<file path="src/rtl/regfile_ctrl_pkg.sv">
// Shared definitions for the register-file write path.
//   - state_e       : write-port controller states (ARB, CLEAR)
//   - DEF_*         : default geometry of the 16x32 register file
//   - DEF_PROT_ADDR : register guarded when REGFILE_WR_PROTECT_EN is defined
//   - rr_next       : round-robin successor of an index
package regfile_ctrl_pkg;

  typedef enum logic {
    ARB   = 1'b0,
    CLEAR = 1'b1
  } state_e;

  localparam int DEF_ADDR_W    = 4;
  localparam int DEF_DATA_W    = 32;
  localparam int DEF_NUM_REGS  = 16;
  localparam int DEF_PROT_ADDR = 15;

  // Index following idx in a ring of n entries.
  function automatic int rr_next(input int idx, input int n);
    return (idx + 1 >= n) ? 0 : idx + 1;
  endfunction

endpackage

</file>
<file path="src/rtl/regfile_write_arbiter_rr.sv">
// rr_arbiter: combinational round-robin grant selection.
// Ports:
//   valid_i     [NUM_REQ]  request bits
//   ptr_i       [PTR_W]    highest-priority index this cycle (held by parent)
//   grant_o     [NUM_REQ]  one-hot grant (all zero when nothing is valid)
//   grant_idx_o [PTR_W]    index of the granted requester
//   grant_any_o            at least one request is valid
module rr_arbiter
  import regfile_ctrl_pkg::*;
#(
  parameter int NUM_REQ = 3,
  parameter int PTR_W   = (NUM_REQ > 1) ? $clog2(NUM_REQ) : 1
) (
  input  logic [NUM_REQ-1:0] valid_i,
  input  logic [PTR_W-1:0]   ptr_i,
  output logic [NUM_REQ-1:0] grant_o,
  output logic [PTR_W-1:0]   grant_idx_o,
  output logic               grant_any_o
);

  int cand;

  // Walk ptr, ptr+1, ... around the ring; the first valid index wins.
  always_comb begin
    grant_o     = '0;
    grant_idx_o = '0;
    grant_any_o = 1'b0;
    cand        = 0;
    for (int off = 0; off < NUM_REQ; off++) begin
      cand = int'(ptr_i) + off;
      if (cand >= NUM_REQ) cand = cand - NUM_REQ;
      if (!grant_any_o && valid_i[cand]) begin
        grant_any_o   = 1'b1;
        grant_o[cand] = 1'b1;
        grant_idx_o   = PTR_W'(cand);
      end
    end
  end

endmodule

</file>
<file path="src/rtl/regfile_write_arbiter.sv">
// regfile_write_arbiter: owns the single write port of the register file.
// Round-robin shares the port between NUM_REQ writeback sources and runs a
// "clear all" sweep that writes zero to registers 0..NUM_REGS-1.
// Outputs are registered on posedge; the register file commits on the
// following negedge.
// Ports:
//   clk, rst                 clock, asynchronous active-high reset
//   req_valid/addr/data      packed requester inputs, slice i = requester i
//   req_ready                combinational one-hot grant
//   clear_start              one-cycle sweep request (ignored while sweeping)
//   clear_busy, clear_done   sweep in progress / one-cycle completion pulse
//   reg_write, dir_WR, data_in  register-file write port
//   prot_err                 (REGFILE_WR_PROTECT_EN only) blocked write pulse
//   state_dbg                current controller state, for observation
// Optional feature macro: REGFILE_WR_PROTECT_EN -- requesters other than 0
// may not write PROT_ADDR; their handshake completes but no write is issued.
//
// Handshake: a transfer happens on a posedge where req_valid[i] & req_ready[i].
// A requester holds valid/addr/data stable until it sees ready; it may drop
// valid without a transfer. ready never depends on anything registered later
// than the current cycle and is at most one-hot.
module regfile_write_arbiter
  import regfile_ctrl_pkg::*;
#(
  parameter int NUM_REQ   = 3,
  parameter int ADDR_W    = DEF_ADDR_W,
  parameter int DATA_W    = DEF_DATA_W,
  parameter int NUM_REGS  = DEF_NUM_REGS
`ifdef REGFILE_WR_PROTECT_EN
  ,
  parameter int PROT_ADDR = DEF_PROT_ADDR
`endif
) (
  input  logic                        clk,
  input  logic                        rst,
  input  logic [NUM_REQ-1:0]          req_valid,
  input  logic [NUM_REQ*ADDR_W-1:0]   req_addr,
  input  logic [NUM_REQ*DATA_W-1:0]   req_data,
  output logic [NUM_REQ-1:0]          req_ready,
  input  logic                        clear_start,
  output logic                        clear_busy,
  output logic                        clear_done,
  output logic                        reg_write,
  output logic [ADDR_W-1:0]           dir_WR,
  output logic [DATA_W-1:0]           data_in,
`ifdef REGFILE_WR_PROTECT_EN
  output logic                        prot_err,
`endif
  output state_e                      state_dbg
);

  localparam int PTR_W = (NUM_REQ > 1) ? $clog2(NUM_REQ) : 1;
  // One extra bit so the terminal count NUM_REGS is representable.
  localparam int CNT_W = ADDR_W + 1;

  state_e             state_q;
  logic [PTR_W-1:0]   ptr_q;
  logic [CNT_W-1:0]   cnt_q;
  logic               reg_write_q;
  logic [ADDR_W-1:0]  dir_wr_q;
  logic [DATA_W-1:0]  data_in_q;
  logic               clear_done_q;

  logic [NUM_REQ-1:0] grant;
  logic [PTR_W-1:0]   grant_idx;
  logic               grant_any;
  logic               accept;
  logic [ADDR_W-1:0]  g_addr;
  logic [DATA_W-1:0]  g_data;

  rr_arbiter #(
    .NUM_REQ (NUM_REQ),
    .PTR_W   (PTR_W)
  ) u_rr (
    .valid_i     (req_valid),
    .ptr_i       (ptr_q),
    .grant_o     (grant),
    .grant_idx_o (grant_idx),
    .grant_any_o (grant_any)
  );

  // The cycle carrying clear_done is also held off so the first requester
  // grant after a sweep lands in the cycle after the done pulse.
  assign accept    = grant_any && (state_q == ARB) && !clear_start && !clear_done_q;
  assign req_ready = accept ? grant : '0;

  assign g_addr = req_addr[int'(grant_idx)*ADDR_W +: ADDR_W];
  assign g_data = req_data[int'(grant_idx)*DATA_W +: DATA_W];

`ifdef REGFILE_WR_PROTECT_EN
  logic prot_err_q;
  logic prot_hit;
  assign prot_hit = (grant_idx != '0) && (g_addr == ADDR_W'(PROT_ADDR));
  assign prot_err = prot_err_q;
`endif

  always_ff @(posedge clk or posedge rst) begin
    if (rst) begin
      state_q      <= ARB;
      ptr_q        <= '0;
      cnt_q        <= '0;
      reg_write_q  <= 1'b0;
      dir_wr_q     <= '0;
      data_in_q    <= '0;
      clear_done_q <= 1'b0;
`ifdef REGFILE_WR_PROTECT_EN
      prot_err_q   <= 1'b0;
`endif
    end else begin
      clear_done_q <= 1'b0;
`ifdef REGFILE_WR_PROTECT_EN
      prot_err_q   <= 1'b0;
`endif
      case (state_q)
        ARB: begin
          if (clear_start) begin
            // Address 0 is written on the starting edge itself.
            state_q     <= CLEAR;
            reg_write_q <= 1'b1;
            dir_wr_q    <= '0;
            data_in_q   <= '0;
            cnt_q       <= CNT_W'(1);
          end else if (accept) begin
            ptr_q <= PTR_W'(rr_next(int'(grant_idx), NUM_REQ));
`ifdef REGFILE_WR_PROTECT_EN
            if (prot_hit) begin
              reg_write_q <= 1'b0;
              prot_err_q  <= 1'b1;
            end else begin
              reg_write_q <= 1'b1;
              dir_wr_q    <= g_addr;
              data_in_q   <= g_data;
            end
`else
            reg_write_q <= 1'b1;
            dir_wr_q    <= g_addr;
            data_in_q   <= g_data;
`endif
          end else begin
            reg_write_q <= 1'b0;
          end
        end
        CLEAR: begin
          if (cnt_q < CNT_W'(NUM_REGS)) begin
            reg_write_q <= 1'b1;
            dir_wr_q    <= cnt_q[ADDR_W-1:0];
            data_in_q   <= '0;
            cnt_q       <= cnt_q + CNT_W'(1);
          end else begin
            reg_write_q  <= 1'b0;
            state_q      <= ARB;
            clear_done_q <= 1'b1;
            cnt_q        <= '0;
          end
        end
        default: begin
          state_q     <= ARB;
          reg_write_q <= 1'b0;
        end
      endcase
    end
  end

  assign reg_write  = reg_write_q;
  assign dir_WR     = dir_wr_q;
  assign data_in    = data_in_q;
  assign clear_busy = (state_q == CLEAR);
  assign clear_done = clear_done_q;
  assign state_dbg  = state_q;

endmodule

</file>
<file path="config.mk">
export PLATFORM = ihp-sg13g2
export DESIGN_NAME = regfile_write_arbiter
export DESIGN_NICKNAME = d
export VERILOG_FILES = /design/src/rtl/regfile_ctrl_pkg.sv /design/src/rtl/regfile_write_arbiter_rr.sv /design/src/rtl/regfile_write_arbiter.sv
export SDC_FILE = /design/constraint.sdc
export NUM_CORES = 1
export LEC_CHECK = 0
export BUFFER_PORTS_ARGS = -buffer_cell sg13g2_buf_2
export CAP_MARGIN = 20
export CORE_MARGIN = 30
export CORE_UTILIZATION = 48
export DETAILED_ROUTE_END_ITERATION = 8
export GPL_ROUTABILITY_DRIVEN = 0
export PLACE_DENSITY = 0.82
export REMOVE_ABC_BUFFERS = 1
export SETUP_SLACK_MARGIN = 0.02
export SYNTH_ARGS = -nofsm -noshare
export SYNTH_HDL_FRONTEND = slang
export SYNTH_SLANG_ARGS = --single-unit
</file>
<file path="constraint.sdc">
create_clock -name clk -period 1.3 [get_ports clk]
set_input_delay 0.065 -clock clk [delete_from_list [all_inputs] [get_ports clk]]
set_output_delay 0.065 -clock clk [all_outputs]
set_load 0.005 [all_outputs]
</file>
After elaboration in Yosys (flattened, before gate mapping):

Index checks and enable logic that the tools add are counted.

* register bits after elaboration: 46
* bits of input ports: 114
* logic and storage cells: 96

* add/subtract/negate cells: 7
* magnitude comparators: 11
* equality and inequality tests: 3
* shift operators: 2
* multiplexer cells: 48
* bitwise operators: 4
* reductions and logical operators: 14

Operators by type and width (number)
* 2-to-1 mux 32 bit: 6
* greater-or-equal comparator 32 x 1 -> 1 bit (second input constant): 3
* less-than comparator 32 x 4 -> 1 bit (second input constant): 3
* variable part select 96 x 8 -> 32 bit: 1
* greater-or-equal comparator 32 x 3 -> 1 bit (second input constant): 2
* one-hot mux 32 bit (2 select lines): 1
* subtractor 32 x 3 -> 32 bit (second input constant): 2
* 2-to-1 mux 1 bit: 18
* 2-to-1 mux 3 bit: 4
* 2-to-1 mux 4 bit: 3
* variable part select 12 x 5 -> 4 bit: 1
* 2-to-1 mux 5 bit: 2
* one-hot mux 5 bit (2 select lines): 1
* logical AND 1 bit: 8
* 2-to-1 mux 2 bit: 4
* one-hot mux 4 bit (2 select lines): 1
* adder 2 x 1 -> 3 bit (second input constant): 2
* binary-select mux 1 bit (select 2 bit): 3
* demux 1 bit (select 2 bit): 3
* bitwise OR 3 bit: 2
* adder 5 x 1 -> 5 bit (second input constant): 1
* less-than comparator 5 bit (second input constant): 1
* zero test 1 bit: 4
* one-hot mux 1 bit (2 select lines): 2
* other kinds (10): 11

Longest topological paths before layout:

* depth after elaboration: 18
* gate-level depth with buffers: 9
* mapped depth without buffers: 5

Hierarchy:

A second synthesis with hierarchy kept.

* cells, all modules: 272
* area total of the unflattened synthesis: 4699.6 um^2

Modules (own cells, without submodules)
* regfile_write_arbiter: times used 1, cells each 257, area each 4569.0 um^2
* rr_arbiter: times used 1, cells each 15, area each 130.6 um^2

Worst setup path after synthesis:

No wires, ideal clock.

* path type: reg2reg
* from: register ptr_q[1]
* to: register data_in_q[0] (netlist: data_in[0])
* setup time: 0.123 ns
* arrival: 0.854 ns
* data required time: 1.177 ns
* setup slack: 0.323 ns
* stages on the path, launching flop included: 8
* path buffers: 2
* path through: dfrbpq_1 -> nand2b_1 -> and3_1 -> buf_2 -> buf_2 -> o21ai_1 -> o21ai_1 -> o21ai_1

* word-level cells in the longest chain between the ends: 17
* elaborated cells on any way between the ends: 39

RTL lines
* start, declared: RTL line regfile_write_arbiter.sv:57 `logic [PTR_W-1:0] ptr_q;`
* start signal, assigned: RTL line regfile_write_arbiter.sv:124 `ptr_q <= PTR_W'(rr_next(int'(grant_idx), NUM_REQ));`
* branches (longest 17 deep; another with subtractor 32 x 3 -> 32 bit)
* end signal, assigned: RTL line regfile_write_arbiter.sv:137 `data_in_q <= g_data;`
* end, declared: RTL line regfile_write_arbiter.sv:61 `logic [DATA_W-1:0] data_in_q;`

Parallel ways; which one is timed is not known. The select of a mux whose other input is x is not followed.
A chain may end at the register's enable or synchronous reset.

Final worst setup path:

* from: register state_q (netlist: clear_busy)
* to: output port req_ready[0]

* word-level cells in the longest chain between the ends: 5

RTL lines
* start, declared: RTL line regfile_write_arbiter.sv:56 `state_e state_q;`
* start signal, assigned: RTL line regfile_write_arbiter.sv:99 `state_q <= ARB;`
* start signal, assigned: RTL line regfile_write_arbiter.sv:118 `state_q <= CLEAR;`
* start signal, assigned: RTL line regfile_write_arbiter.sv:151 `state_q <= ARB;`
* NOT 1 bit (no source line)
* logical AND 1 bit (3 in a row): RTL line regfile_write_arbiter.sv:84 `assign accept = grant_any && (state_q == ARB) && !clear_start && !clear_done_q;`
* 2-to-1 mux 3 bit: RTL line regfile_write_arbiter.sv:85 `assign req_ready = accept ? grant : '0;`
* end, declared: RTL line regfile_write_arbiter.sv:39 `output logic [NUM_REQ-1:0] req_ready,`

Every way passes these cells.

==> results.txt <==
The path class of the tightest hold or removal check is input port to flop. Fill cells in the final layout number about 560. The launch instance of the worst register-to-register path is ptr_q[0]$_DFFE_PP0P_. The number of clock buffers added by TritonCTS is 9.

The pin count of the biggest net entering global routing came out at 9. The final hold violation count is 0. The number of instances in the synthesized netlist came out at ~360.

For this design the static power due to leakage is 0.268 µW. The cell repeated most along the worst path is buf_2. The number of port buffers came out at 156.

Max-cap violations in this run came to 0. The final routed DRC violation total came out at 0. The number of vias per cell after detailed routing is roughly 5.7. The total Metal4 wirelength after detailed routing came out at a little under 500 µm. The number of buffers on the longest clock path came out at 2. The critical path required time is between 1 and 1.5 ns. The final design instance area without fill is just under 7000 µm².

The latest clock arrival within the worst-skew pair came out at 0.23 ns. The achievable clock frequency came out at approximately 830 MHz. During tapcell insertion the tool placed 0 well taps. The part of the Yosys area used for sequential elements came out at between 40% and 50%. Among all stages on the critical path, the largest delay is contributed by dfrbpq_2. The most common flop cell mapped by yosys is dfrbpq_1.

TritonCTS built the clock tree. The count of inserted antenna diode cells is 0. For this run, the number of Yosys warnings is 1. The number of antenna violations at the first check in global routing came out at 0. Setup repair after global routing left no endpoint under its margin. The flow ran to the end, and the final reports show no timing, DRC or antenna violations. Ranked by total cell area, the synthesized netlist is headed by dfrbpq_1 (45%), o21ai_1 (26%), nand2_1 (5.6%). The average instance area after synthesis came out at around 14 µm².

Summed over all instances, the cell type with the most area after synthesis is dfrbpq_1. For the pin with the worst max-slew slack, the measured transition is between 0.2 and 0.25 ns. The area fraction of the dominant cell type after synthesis is 44.5%. The routed length on Metal3 is ~6600 µm. The worst endpoint data arrival time came out at around 1.1 ns.

For this run, the number of standard cells in the final layout without fillers is about 550. The cell sitting at the root of the clock tree is a buf_4. The setup violation total in the final timing report is 0. The total global-route track usage is between 7 and 8%.

Hold is met by between 0.07 and 0.08 ns. Cells with a size suffix above 1 make up 35.4% of the layout. In this run the remaining antenna-violating nets after routing total 0. The final setup skew came out at about 0.0066 ns. In the synthesized netlist, the cells that appear most often are o21ai_1 (143), inv_1 (47), dfrbpq_1 (46). The area of placed instances came out at 6600 µm². At the end of the flow the core is filled with cells to between 60% and 70%.

Dividing the final minimum period by the clock period gives just over 90%. The maximum fanout encountered on the critical timing path is 7. Detailed placement finished with a half-perimeter wire length of about 13000 µm. The clock net in this run drives a total of 46 sinks. o21ai_1 is the most common cell in the netlist. The routed wire length per instance is roughly 28 µm. The count of nets after finishing came out at 668. The vertical die dimension came out at 163 µm.

The die width came out at around 160 µm. The die covers roughly 26000 µm². For this run, the slowest stage of the critical path takes approximately 0.22 ns. The count of different cell masters after synthesis came out at 28. The number of max-fanout violations in the final report is 0. The final wirelength is between 15000 and 20000 µm. The total power density per cell area came out at about 730 nW/µm². The area added between synthesis and finish is 34.2%.

The worst slew margin relative to its limit is around 91%. The effective utilization at floorplan is between 40% and 50%. Clock-pin slew was measured on the worst setup and hold paths at 0.04 ns. The total power after layout came out at roughly 4900 µW. The Metal2 wire length is 8290 µm.

The total instance count after detailed placement came out at 539. The startpoint type of the worst setup path is a flop. Tracing the worst setup path back leads to its startpoint at clear_busy$_DFF_PP0_. The signal on the critical path passes through buf_2, nor2_2, inv_1, or3_1, nor3_1, buf_2. The number of pins with negative max-slew slack in the final report is 0. The via count of the first global-routing pass came out at about 3200. The flip-flop and latch count after synthesis is 46. By startpoint and endpoint, the worst setup path is classified as flop to output pin.

The worst IR drop on VDD came out at 11.1 mV. The time the final worst path needs with I/O delays and setup came out at about 1.2 ns. The final route contains ~3100 vias. In this run the cell area of the synthesized design comes to slightly above 5000 µm². The detailed-router iteration count before antenna repair came out at 4. The wire length of the first global-routing pass came out at between 20000 and 25000 µm. The number of DRC markers in iteration 0 is 212. STA classifies the critical path endpoint as an output pin.

After floorplanning, the core was sized to cover 10400 µm². The residual overflow from global routing came out at 0. The top-level I/O count is 157. In this run the most critical hold path is launched from req_data[91]. The level count of the clock H-tree came out at 3. After floorplanning, the core was divided into 27 placement rows.
[power breakdown]
group	internal (µW)	switching, µW
logic	815	970
clock network	259	295
registers	2420	167
[worst max-delay path: cells and delay by family, from the launching register on]
family	cells	cell delay, ns
and+or+nand+nor	3	0.40
buffers and inverters	3	0.28
DFF	1	0.22
[per-layer routing]
layer	vias up	global-route usage, %	share of wire [%]
Metal4	0	0	3.1
Metal2	1412	19.2	54
Metal1	1636	-	-
Metal3	95	11.9	43
Metal5	-	0	0
[metrics by stage]
step                      TNS [ns]  setup WS (ns)
final                            0          0.101
after global routing             0         0.0181
after CTS                        0         0.0392
after detailed placement         0         0.0846
after global placement           0          0.143
after floorplan             -24.85         -0.750
[final timing paths]
kind	to	slack, ns	depth (start not counted)
hold / removal	data_in[27]$_DFFE_PP0P_	0.07	3
setup reg to reg	data_in[4]$_DFFE_PP0P_	0.13	7
max in group asynchronous	data_in[1]$_DFFE_PP0P_	0.74	4
setup / recovery	req_ready[0]	0.10	6
min in group asynchronous	data_in[10]$_DFFE_PP0P_	0.11	2
hold reg to reg	data_in[2]$_DFFE_PP0P_	0.29	2
[layout make-up]
cell class	count	area (µm²)	area share, %
flip-flops and latches	46	2260	33.2
multi-input cells	239	2200	32.5
repair buffers	211	1930	28.5
inverters	47	256	3.77
clock buffers	9	131	1.92
clock inverters	2	10.9	0.160
[flip-flops by register name, indices dropped and copies added, names as in the netlist]
signal / flops
ptr_q: 2
clear_done: 1
reg_write: 1
dir_WR: 4
clear_busy: 1
cnt_q: 5
data_in: 32
[cells by family after synthesis]
family / after synthesis / synth area share, %
xor+xnor: 3 / 0.861
mux: 1 / 0.359
compound gates: 159 / 29.3
buf+inv: 73 / 12.1
flops: 46 / 44.5
simple gates: 76 / 12.9
[cell usage in the layout (no fill, tap or decap), types with 4 or more instances in the layout]
cell / n
nor3_1: 4
buf_8: 4
nor2_2: 4
buf_4: 13
buf_1: 34
inv_1: 49
buf_2: 169
dfrbpq_1: 44
o21ai_1: 143
nand2b_1: 6
a21oi_1: 6
a221oi_1: 5
nand2_1: 39
nor2_1: 5
[timing repair]
action                                  in CTS  in global routing
setup buffers                                2                  2
pin swaps                                    2                  4
gates resized for setup                      0                  8
hold buffers                                 0                  0
endpoints found under the setup margin       3                 28
(Power assumes the default switching activity.)
